==> src/rtl/lsu_tl_master_if.sv <==
// rtl/lsu_tl_master_if.sv - TileLink-UL/UH A/D channel bundle between an initiator and a slave
//
// A channel (master -> slave): a_valid, a_opcode, a_param, a_size, a_source,
//   a_address, a_mask, a_data, a_corrupt; a_ready flows back from the slave.
// D channel (slave -> master): d_valid, d_opcode, d_param, d_size, d_source,
//   d_sink, d_denied, d_data, d_corrupt; d_ready flows back from the master.
interface lsu_tl_master_if;
   logic        a_valid;
   logic        a_ready;
   logic [2:0]  a_opcode;
   logic [2:0]  a_param;
   logic [2:0]  a_size;
   logic [7:0]  a_source;
   logic [63:0] a_address;
   logic [7:0]  a_mask;
   logic [63:0] a_data;
   logic        a_corrupt;

   logic        d_valid;
   logic        d_ready;
   logic [2:0]  d_opcode;
   logic [1:0]  d_param;
   logic [2:0]  d_size;
   logic [7:0]  d_source;
   logic        d_sink;
   logic        d_denied;
   logic [63:0] d_data;
   logic        d_corrupt;

   modport master (
      output a_valid, a_opcode, a_param, a_size, a_source, a_address, a_mask, a_data, a_corrupt,
      input  a_ready,
      input  d_valid, d_opcode, d_param, d_size, d_source, d_sink, d_denied, d_data, d_corrupt,
      output d_ready
   );

   modport slave (
      input  a_valid, a_opcode, a_param, a_size, a_source, a_address, a_mask, a_data, a_corrupt,
      output a_ready,
      output d_valid, d_opcode, d_param, d_size, d_source, d_sink, d_denied, d_data, d_corrupt,
      input  d_ready
   );
endinterface

==> src/rtl/lsu_tl_master.sv <==
// rtl/lsu_tl_master.sv - single-outstanding TileLink initiator for LSU load/store/AMO requests
//
// Ports:
//   clk, rst        : clock, asynchronous active-high reset
//   i_req_*         : request from the LSU (valid/op/addr/size/signed/wdata), o_req_ready back
//   o_rsp_*         : response to the LSU (valid/data/err), i_rsp_ready back
//   bus             : TileLink master port (A channel + d_ready driven, D channel sampled)
//
// Request op encoding (i_req_op):
//   0 LOAD, 1 STORE, 2 AMO_ADD, 3 AMO_MIN, 4 AMO_MAX, 5 AMO_MINU, 6 AMO_MAXU,
//   7 AMO_SWAP, 8 AMO_XOR, 9 AMO_OR, 10 AMO_AND; other codes are issued as a Get.
module lsu_tl_master #(
   parameter int unsigned SOURCE_ID = 0,
   parameter int unsigned TIMEOUT   = 1024
) (
   input  logic        clk,
   input  logic        rst,
   input  logic        i_req_valid,
   output logic        o_req_ready,
   input  logic [3:0]  i_req_op,
   input  logic [63:0] i_req_addr,
   input  logic [1:0]  i_req_size,
   input  logic        i_req_signed,
   input  logic [63:0] i_req_wdata,
   output logic        o_rsp_valid,
   input  logic        i_rsp_ready,
   output logic [63:0] o_rsp_data,
   output logic        o_rsp_err,
   lsu_tl_master_if.master bus
);

   localparam logic [3:0] OP_LOAD     = 4'd0;
   localparam logic [3:0] OP_STORE    = 4'd1;
   localparam logic [3:0] OP_AMO_ADD  = 4'd2;
   localparam logic [3:0] OP_AMO_MIN  = 4'd3;
   localparam logic [3:0] OP_AMO_MAX  = 4'd4;
   localparam logic [3:0] OP_AMO_MINU = 4'd5;
   localparam logic [3:0] OP_AMO_MAXU = 4'd6;
   localparam logic [3:0] OP_AMO_SWAP = 4'd7;
   localparam logic [3:0] OP_AMO_XOR  = 4'd8;
   localparam logic [3:0] OP_AMO_OR   = 4'd9;
   localparam logic [3:0] OP_AMO_AND  = 4'd10;

   localparam logic [2:0] TL_PUT_F      = 3'd0;
   localparam logic [2:0] TL_PUT_P      = 3'd1;
   localparam logic [2:0] TL_ARITH_DATA = 3'd2;
   localparam logic [2:0] TL_LOGIC_DATA = 3'd3;
   localparam logic [2:0] TL_GET        = 3'd4;

   localparam logic [2:0] TL_ACCESS_ACK      = 3'd0;
   localparam logic [2:0] TL_ACCESS_ACK_DATA = 3'd1;

   localparam logic [2:0] TL_PARAM_MIN  = 3'd0;
   localparam logic [2:0] TL_PARAM_MAX  = 3'd1;
   localparam logic [2:0] TL_PARAM_MINU = 3'd2;
   localparam logic [2:0] TL_PARAM_MAXU = 3'd3;
   localparam logic [2:0] TL_PARAM_ADD  = 3'd4;
   localparam logic [2:0] TL_PARAM_XOR  = 3'd0;
   localparam logic [2:0] TL_PARAM_OR   = 3'd1;
   localparam logic [2:0] TL_PARAM_AND  = 3'd2;
   localparam logic [2:0] TL_PARAM_SWAP = 3'd3;

   typedef enum logic [1:0] {S_IDLE, S_REQ, S_WAIT, S_RSP} state_t;

   state_t      r_state;
   state_t      w_state_nx;

   // Request context kept for response extraction.
   logic        r_is_put;
   logic        r_is_amo;
   logic        r_signed;
   logic [1:0]  r_size;
   logic [2:0]  r_addr_lo;

   // Registered A-channel fields.
   logic [2:0]  r_a_opcode;
   logic [2:0]  r_a_param;
   logic [2:0]  r_a_size;
   logic [7:0]  r_a_source;
   logic [63:0] r_a_address;
   logic [7:0]  r_a_mask;
   logic [63:0] r_a_data;

   logic [63:0] r_rsp_data;
   logic        r_rsp_err;
   logic [31:0] r_cnt;

   logic [2:0]  w_a_opcode;
   logic [2:0]  w_a_param;
   logic [7:0]  w_a_mask;
   logic [2:0]  w_align_mask;
   logic        w_misaligned;
   logic        w_d_hit;
   logic        w_timeout;
   logic [63:0] w_d_shift;
   logic        w_sext;
   logic [63:0] w_d_ext;
   logic [63:0] w_rsp_data;
   logic        w_opc_ok;
   logic        w_req_ready;
   logic        w_a_valid;
   logic        w_d_ready;
   logic        w_rsp_valid;
   logic        w_unused_d;

   // D-channel fields the initiator does not act on; d_denied is deliberately ignored.
   assign w_unused_d = ^{bus.d_param, bus.d_size, bus.d_sink, bus.d_denied, bus.d_corrupt};

   // Opcode/param mapping for the incoming request.
   always_comb begin
      w_a_opcode = TL_GET;
      w_a_param  = 3'd0;
      case (i_req_op)
         OP_LOAD:     w_a_opcode = TL_GET;
         OP_STORE:    w_a_opcode = (i_req_size == 2'd3) ? TL_PUT_F : TL_PUT_P;
         OP_AMO_ADD:  begin w_a_opcode = TL_ARITH_DATA; w_a_param = TL_PARAM_ADD;  end
         OP_AMO_MIN:  begin w_a_opcode = TL_ARITH_DATA; w_a_param = TL_PARAM_MIN;  end
         OP_AMO_MAX:  begin w_a_opcode = TL_ARITH_DATA; w_a_param = TL_PARAM_MAX;  end
         OP_AMO_MINU: begin w_a_opcode = TL_ARITH_DATA; w_a_param = TL_PARAM_MINU; end
         OP_AMO_MAXU: begin w_a_opcode = TL_ARITH_DATA; w_a_param = TL_PARAM_MAXU; end
         OP_AMO_SWAP: begin w_a_opcode = TL_LOGIC_DATA; w_a_param = TL_PARAM_SWAP; end
         OP_AMO_XOR:  begin w_a_opcode = TL_LOGIC_DATA; w_a_param = TL_PARAM_XOR;  end
         OP_AMO_OR:   begin w_a_opcode = TL_LOGIC_DATA; w_a_param = TL_PARAM_OR;   end
         OP_AMO_AND:  begin w_a_opcode = TL_LOGIC_DATA; w_a_param = TL_PARAM_AND;  end
         default:     ;
      endcase
   end

   // Right-aligned byte mask and the low-address bits that must be zero for alignment.
   always_comb begin
      w_a_mask     = 8'hFF;
      w_align_mask = 3'b111;
      case (i_req_size)
         2'd0:    begin w_a_mask = 8'h01; w_align_mask = 3'b000; end
         2'd1:    begin w_a_mask = 8'h03; w_align_mask = 3'b001; end
         2'd2:    begin w_a_mask = 8'h0F; w_align_mask = 3'b011; end
         default: begin w_a_mask = 8'hFF; w_align_mask = 3'b111; end
      endcase
   end

   assign w_misaligned = (i_req_addr[2:0] & w_align_mask) != 3'b000;
   assign w_d_hit      = bus.d_valid && (bus.d_source == 8'(SOURCE_ID));
   assign w_timeout    = (32'(TIMEOUT) != 32'd0) && (r_cnt == 32'(TIMEOUT) - 32'd1);

   // Pull the addressed lane down to bit 0, then truncate and extend. AMOs always
   // sign-extend so that .W results match RV64 register semantics.
   assign w_d_shift = bus.d_data >> {r_addr_lo, 3'b000};
   assign w_sext    = r_is_amo | r_signed;

   always_comb begin
      w_d_ext = w_d_shift;
      case (r_size)
         2'd0:    w_d_ext = {{56{w_sext & w_d_shift[7]}},  w_d_shift[7:0]};
         2'd1:    w_d_ext = {{48{w_sext & w_d_shift[15]}}, w_d_shift[15:0]};
         2'd2:    w_d_ext = {{32{w_sext & w_d_shift[31]}}, w_d_shift[31:0]};
         default: w_d_ext = w_d_shift;
      endcase
   end

   assign w_rsp_data = r_is_put ? 64'd0 : w_d_ext;
   assign w_opc_ok   = bus.d_opcode == (r_is_put ? TL_ACCESS_ACK : TL_ACCESS_ACK_DATA);

   // State register.
   always_ff @(posedge clk or posedge rst) begin
      if (rst) begin
         r_state <= S_IDLE;
      end else begin
         r_state <= w_state_nx;
      end
   end

   // Next state and state-decoded handshake outputs.
   always_comb begin
      w_state_nx  = r_state;
      w_req_ready = 1'b0;
      w_a_valid   = 1'b0;
      w_d_ready   = 1'b0;
      w_rsp_valid = 1'b0;
      case (r_state)
         S_IDLE: begin
            w_req_ready = 1'b1;
            if (i_req_valid) begin
               w_state_nx = w_misaligned ? S_RSP : S_REQ;
            end
         end
         S_REQ: begin
            w_a_valid = 1'b1;
            if (bus.a_ready) begin
               w_state_nx = S_WAIT;
            end
         end
         S_WAIT: begin
            w_d_ready = 1'b1;
            if (w_d_hit || w_timeout) begin
               w_state_nx = S_RSP;
            end
         end
         S_RSP: begin
            w_rsp_valid = 1'b1;
            if (i_rsp_ready) begin
               w_state_nx = S_IDLE;
            end
         end
         default: w_state_nx = S_IDLE;
      endcase
   end

   // Datapath registers.
   always_ff @(posedge clk or posedge rst) begin
      if (rst) begin
         r_is_put    <= 1'b0;
         r_is_amo    <= 1'b0;
         r_signed    <= 1'b0;
         r_size      <= 2'd0;
         r_addr_lo   <= 3'd0;
         r_a_opcode  <= 3'd0;
         r_a_param   <= 3'd0;
         r_a_size    <= 3'd0;
         r_a_source  <= 8'd0;
         r_a_address <= 64'd0;
         r_a_mask    <= 8'd0;
         r_a_data    <= 64'd0;
         r_rsp_data  <= 64'd0;
         r_rsp_err   <= 1'b0;
         r_cnt       <= 32'd0;
      end else begin
         case (r_state)
            S_IDLE: begin
               if (i_req_valid) begin
                  r_is_put    <= i_req_op == OP_STORE;
                  r_is_amo    <= (i_req_op >= OP_AMO_ADD) && (i_req_op <= OP_AMO_AND);
                  r_signed    <= i_req_signed;
                  r_size      <= i_req_size;
                  r_addr_lo   <= i_req_addr[2:0];
                  r_a_opcode  <= w_a_opcode;
                  r_a_param   <= w_a_param;
                  r_a_size    <= {1'b0, i_req_size};
                  r_a_source  <= 8'(SOURCE_ID);
                  r_a_address <= i_req_addr;
                  r_a_mask    <= w_a_mask;
                  r_a_data    <= i_req_wdata;
                  if (w_misaligned) begin
                     r_rsp_data <= 64'd0;
                     r_rsp_err  <= 1'b1;
                  end
               end
            end
            S_REQ: begin
               r_cnt <= 32'd0;
            end
            S_WAIT: begin
               r_cnt <= r_cnt + 32'd1;
               if (w_d_hit) begin
                  // Opcode mismatch still returns the data, flagged as an error.
                  r_rsp_data <= w_rsp_data;
                  r_rsp_err  <= !w_opc_ok;
               end else if (w_timeout) begin
                  r_rsp_data <= 64'd0;
                  r_rsp_err  <= 1'b1;
               end
            end
            default: ;
         endcase
      end
   end

   assign o_req_ready   = w_req_ready;
   assign o_rsp_valid   = w_rsp_valid;
   assign o_rsp_data    = r_rsp_data;
   assign o_rsp_err     = r_rsp_err;

   assign bus.a_valid   = w_a_valid;
   assign bus.a_opcode  = r_a_opcode;
   assign bus.a_param   = r_a_param;
   assign bus.a_size    = r_a_size;
   assign bus.a_source  = r_a_source;
   assign bus.a_address = r_a_address;
   assign bus.a_mask    = r_a_mask;
   assign bus.a_data    = r_a_data;
   assign bus.a_corrupt = 1'b0;
   assign bus.d_ready   = w_d_ready;

endmodule

==> src/flat_wrapper.sv <==
// flat-port wrapper written by rule: the top's interface ports become plain ports
module lsu_tl_master_flat 
#(
   parameter int unsigned SOURCE_ID = 0,
   parameter int unsigned TIMEOUT   = 1024
)
  (clk, rst, i_req_valid, o_req_ready, i_req_op, i_req_addr, i_req_size, i_req_signed, i_req_wdata, o_rsp_valid, i_rsp_ready, o_rsp_data, o_rsp_err, bus_a_valid, bus_a_opcode, bus_a_param, bus_a_size, bus_a_source, bus_a_address, bus_a_mask, bus_a_data, bus_a_corrupt, bus_a_ready, bus_d_valid, bus_d_opcode, bus_d_param, bus_d_size, bus_d_source, bus_d_sink, bus_d_denied, bus_d_data, bus_d_corrupt, bus_d_ready);
  lsu_tl_master_if bus_i ();
  input  logic clk;
  input  logic rst;
  input  logic i_req_valid;
  output logic o_req_ready;
  input  logic [3:0] i_req_op;
  input  logic [63:0] i_req_addr;
  input  logic [1:0] i_req_size;
  input  logic i_req_signed;
  input  logic [63:0] i_req_wdata;
  output logic o_rsp_valid;
  input  logic i_rsp_ready;
  output logic [63:0] o_rsp_data;
  output logic o_rsp_err;
  output wire logic [$bits(bus_i.a_valid)-1:0] bus_a_valid;
  output wire logic [$bits(bus_i.a_opcode)-1:0] bus_a_opcode;
  output wire logic [$bits(bus_i.a_param)-1:0] bus_a_param;
  output wire logic [$bits(bus_i.a_size)-1:0] bus_a_size;
  output wire logic [$bits(bus_i.a_source)-1:0] bus_a_source;
  output wire logic [$bits(bus_i.a_address)-1:0] bus_a_address;
  output wire logic [$bits(bus_i.a_mask)-1:0] bus_a_mask;
  output wire logic [$bits(bus_i.a_data)-1:0] bus_a_data;
  output wire logic [$bits(bus_i.a_corrupt)-1:0] bus_a_corrupt;
  input wire logic [$bits(bus_i.a_ready)-1:0] bus_a_ready;
  input wire logic [$bits(bus_i.d_valid)-1:0] bus_d_valid;
  input wire logic [$bits(bus_i.d_opcode)-1:0] bus_d_opcode;
  input wire logic [$bits(bus_i.d_param)-1:0] bus_d_param;
  input wire logic [$bits(bus_i.d_size)-1:0] bus_d_size;
  input wire logic [$bits(bus_i.d_source)-1:0] bus_d_source;
  input wire logic [$bits(bus_i.d_sink)-1:0] bus_d_sink;
  input wire logic [$bits(bus_i.d_denied)-1:0] bus_d_denied;
  input wire logic [$bits(bus_i.d_data)-1:0] bus_d_data;
  input wire logic [$bits(bus_i.d_corrupt)-1:0] bus_d_corrupt;
  output wire logic [$bits(bus_i.d_ready)-1:0] bus_d_ready;
  assign bus_a_valid = bus_i.a_valid;
  assign bus_a_opcode = bus_i.a_opcode;
  assign bus_a_param = bus_i.a_param;
  assign bus_a_size = bus_i.a_size;
  assign bus_a_source = bus_i.a_source;
  assign bus_a_address = bus_i.a_address;
  assign bus_a_mask = bus_i.a_mask;
  assign bus_a_data = bus_i.a_data;
  assign bus_a_corrupt = bus_i.a_corrupt;
  assign bus_i.a_ready = bus_a_ready;
  assign bus_i.d_valid = bus_d_valid;
  assign bus_i.d_opcode = bus_d_opcode;
  assign bus_i.d_param = bus_d_param;
  assign bus_i.d_size = bus_d_size;
  assign bus_i.d_source = bus_d_source;
  assign bus_i.d_sink = bus_d_sink;
  assign bus_i.d_denied = bus_d_denied;
  assign bus_i.d_data = bus_d_data;
  assign bus_i.d_corrupt = bus_d_corrupt;
  assign bus_d_ready = bus_i.d_ready;
  lsu_tl_master #(.SOURCE_ID(SOURCE_ID), .TIMEOUT(TIMEOUT)) u_core (.clk(clk), .rst(rst), .i_req_valid(i_req_valid), .o_req_ready(o_req_ready), .i_req_op(i_req_op), .i_req_addr(i_req_addr), .i_req_size(i_req_size), .i_req_signed(i_req_signed), .i_req_wdata(i_req_wdata), .o_rsp_valid(o_rsp_valid), .i_rsp_ready(i_rsp_ready), .o_rsp_data(o_rsp_data), .o_rsp_err(o_rsp_err), .bus(bus_i));
endmodule
==> config.mk <==
export PLATFORM = asap7
export DESIGN_NAME = lsu_tl_master_flat
export DESIGN_NICKNAME = d
export VERILOG_FILES = /design/src/rtl/lsu_tl_master_if.sv /design/src/rtl/lsu_tl_master.sv /design/src/flat_wrapper.sv
export SDC_FILE = /design/constraint.sdc
export NUM_CORES = 1
export LEC_CHECK = 0
export ABC_AREA = 0
export BUFFER_PORTS_ARGS = -buffer_cell BUFx2_ASAP7_75t_R
export CORE_MARGIN = 1
export CORE_UTILIZATION = 45
export CORNER = TC
export DETAILED_ROUTE_END_ITERATION = 16
export GPL_ROUTABILITY_DRIVEN = 0
export PLACE_DENSITY = 0.71
export SYNTH_ARGS = -nofsm -noshare
export SYNTH_HDL_FRONTEND = slang
export SYNTH_SLANG_ARGS = --single-unit
==> constraint.sdc <==
# times in ps, capacitances in fF
create_clock -name clk -period 1180 [get_ports clk]
set_input_delay 118 -clock clk [delete_from_list [all_inputs] [get_ports clk]]
set_output_delay 118 -clock clk [all_outputs]
set_load 0.5 [all_outputs]
==> results.md <==
* Yosys warns at 1
* Drt pass-1 iters at 5
* Cell family with most CP delay: buffers and inverters
* Tmin final at 639 ps
* Failing checks: slew limit
* Tot GR Track Use at about 11%
* Root Driver: BUFx4
* Worst flop-to-flop path startpoint: u_core.bus.a_address[1]
* Clock Latency Late Sink at ~100 ps
* Complex-gate fraction of the synthesized area at 22.8%
* Final hold vios at 0
* Vias per cell at 7.02
* Unrepaired setup endpoints after global routing: false
* Setup total negative slack at 0 ps
* Fill count at 2464
* Die H at 23.1 um
* Status: finished, violations left
* Initial core utilization at approximately 45%
* H-Tree Level Count at 1
* Antenna diodes at 0
* Grt ovf at 0
* PD cells at around 5000 mW/mm^2
* Reg area at 91.0 um^2
* PnR worst setup slack at 541 ps
* Cells after Synth at 1529
* Crit-path max cell delay at 133 ps
* Largest net degree at the start of global routing at 98
* Main synth FF type: DFFASRHQNx1
* Clk buf depth at 3
* Distinct cells, synth at 36
* Finish-stage setup viols at 0
* Rel. slew slack at -5.73%
* Slew at the pin closest to its max-slew limit at 338 ps
* Mapped Area at 201 um^2
* Number of stages on the worst setup path at 8
* Pins Over Slew Limit at 38
* Seq cells post-synth at 240
* I/O Buffers at about 430
* Setup crit start: u_core.bus.a_address[1]
* Fmax at about 1.6 GHz
* Core Area at between 400 and 500 um^2
* DR WL/cell at 2.29 um
* Leak at 181 nW
* Post-CTS Setup Bufs at 0
* Crit path capture: u_core.o_rsp_data[29]
* Most common cell on crit path: BUFx3
* Main combinational cell family by area after synthesis: compound AO/OA/AOI/OAI gates
* Post-Place Cells at 2251
* XOR/XNOR share of the synthesized area at less than 1%
* FFs w/ async S/R, synth at 100%
* Crit-path slowest cell: INVx1
* Hold_buf cts at 0
* CP Cell Sequence: BUFx3 > INVx1 > AND2x2 > AO32x1 > OR5x1 > BUFx3 > OA211x2 > OAI22x1
* Post-cts sizing count at 0
* Routed Antenna Nets at 0
* Avg Cell Area, Syn at about 0.13 um^2
* CTS sink count at 240
* Setup crit end kind: flop
* Critical path peak fanout at 71
* Hpwl dp at just under 4000 um
* DR DRC count at 0
* VDD IR max at 2.35 mV
* DR vias at 16150
* Share of cells above drive strength 1 at 41.7%
* Area share of and/or/nand/nor cells after synthesis at 20.8%
* Commonest cells after routing, fill and taps aside: 436 x BUFx2, 282 x INVx1, 240 x DFFASRHQNx1, 240 x TIEHIx1, 146 x OA21x2
* R2R depth at 8
* Req. time, crit path at 1256 ps
* Die area at between 500 and 600 um^2
* Die Width at about 23 um
* Row cnt at 78
* Vias in the first global route at 14944
* Most common cell after layout, fill and taps aside: BUFx2
* Final core occ at 55.6%
* Final-stage net count at 2350
* Buf+Inv Stages, Crit Path at 3
* TritonCTS clock tree: built
* Startpoint Class: flop
* Post-synthesis adder-cell area fraction at 0%
* Clock Skews at 7.51 ps
* Synthesis-to-layout area growth at 22.9%
* Final WL at about 5300 um
* WP data arrival at slightly above 700 ps
* Worst r2r dst: u_core.o_rsp_data[29]
* Hold WS at roughly 36 ps
* DR iter-0 viols at between 400 and 500
* Final worst-path cycle share at 54.1%
* R2R Setup Slk at 541 ps
* Pre-CTS setup slack at 581 ps
* Multi-input logic area at just under 90 um^2
* Clock-pin slew on the worst setup and hold paths at 17 ps
* Worst min path class: in2reg
* Max-Cap Viols at 0
* TritonCTS Buffers at 29
* Global-route wire length before repair at 7950 um
* Sequential fraction of the synthesis area at 45.2%
* Post-route insts no fill at 2300
* # IOs at 447
* CP Class: reg2reg
Yosys cell counts, drive strengths merged (37+ instances only):
cell,instances,area share (%)
OAI22,50,3.6
AND2,51,2.2
OR2,142,6.2
INV,284,6.2
NOR2,44,1.9
OA21,146,7.4
BUF,123,4.7
NAND2,62,2.7
OA211,53,3.1
DFFASRHQN,240,45
AND3,37,1.6
AO21,95,4.2
AND4,38,1.9
OR3,54,2.4
state kept, by name, indices dropped and copies added, names as in the netlist:
| signal | count |
|---|---|
| u_core.bus.a_address | 64 |
| u_core.bus.a_data | 64 |
| u_core.bus.a_mask | 4 |
| u_core.bus.a_opcode | 3 |
| u_core.bus.a_param | 3 |
| u_core.o_rsp_data | 64 |
| u_core.o_rsp_err | 1 |
| u_core.r_cnt | 32 |
| u_core.r_is_put | 1 |
| u_core.r_signed | 1 |
| u_core.r_size | 1 |
| u_core.r_state | 2 |
layout make-up:
class	count	share of cell area, %
clock buffers	48	3.03
multi-input cells	880	35.7
tie cells	250	4.42
flip-flops and latches	240	36.8
repair buffers	441	13.2
inverters	284	5.05
clock inverters	1	0.0295
well taps	156	1.84
logic make-up after synthesis:
| logic type | Yosys count |
|---|---|
| flops | 240 |
| xor+xnor | 2 |
| simple gates | 462 |
| other cells | 2 |
| buf+inv | 407 |
| compound gates | 416 |
per-layer routing:
metal | wire length (um) | GRT usage [%] | up-vias
M3 | 2410 | 21.9 | 1251
M7 | 0 | 0 | -
M1 | - | - | 5952
M5 | 367 | 4.61 | 4
M2 | 1740 | 24.6 | 8637
M4 | 747 | 5.61 | 304
M6 | 0 | 0 | 2
power by group:
group	switching, W	total, W	internal, W
clock	0.0000853	0.000205	0.000119
sequential	0.0000327	0.000344	0.000311
combinational	0.000326	0.000679	0.000352
total	0.000444	0.00123	0.000783
worst min-delay path by stage:
stage | slack [ps] | depth (start not counted) | to | startpoint
global placement | 57 | 1 | u_core.bus.a_param[2] | u_core.bus.a_param[2]
floorplan | 55 | 1 | u_core.o_rsp_data[12] | u_core.o_rsp_data[12]
global route | 27 | 2 | u_core.bus.a_address[34] | i_req_addr[34]
CTS | 30 | 2 | u_core.bus.a_data[59] | i_req_wdata[59]
detailed placement | 57 | 1 | u_core.bus.a_param[2] | u_core.bus.a_param[2]
finish | 36 | 2 | u_core.bus.a_address[43] | i_req_addr[43]
worst register-to-register path: cells and delay by family, from the launching register on:
family,cells,stage delay (ps)
flip-flops,1,54
AND/OR/NAND/NOR,2,123
AO/OA/AOI/OAI,3,149
buffers and inverters,3,285
through the flow:
| stage | instance area [um^2] | power [W] |
|---|---|---|
| after floorplan | 212 | 0.000899 |
| after global placement | 240 | 0.00102 |
| after detailed placement | 240 | 0.00102 |
| after CTS | 247 | 0.00123 |
| after global routing | 247 | 0.00127 |
| final | 247 | 0.00123 |
No activity file was read; power rests on OpenSTA's default activity.
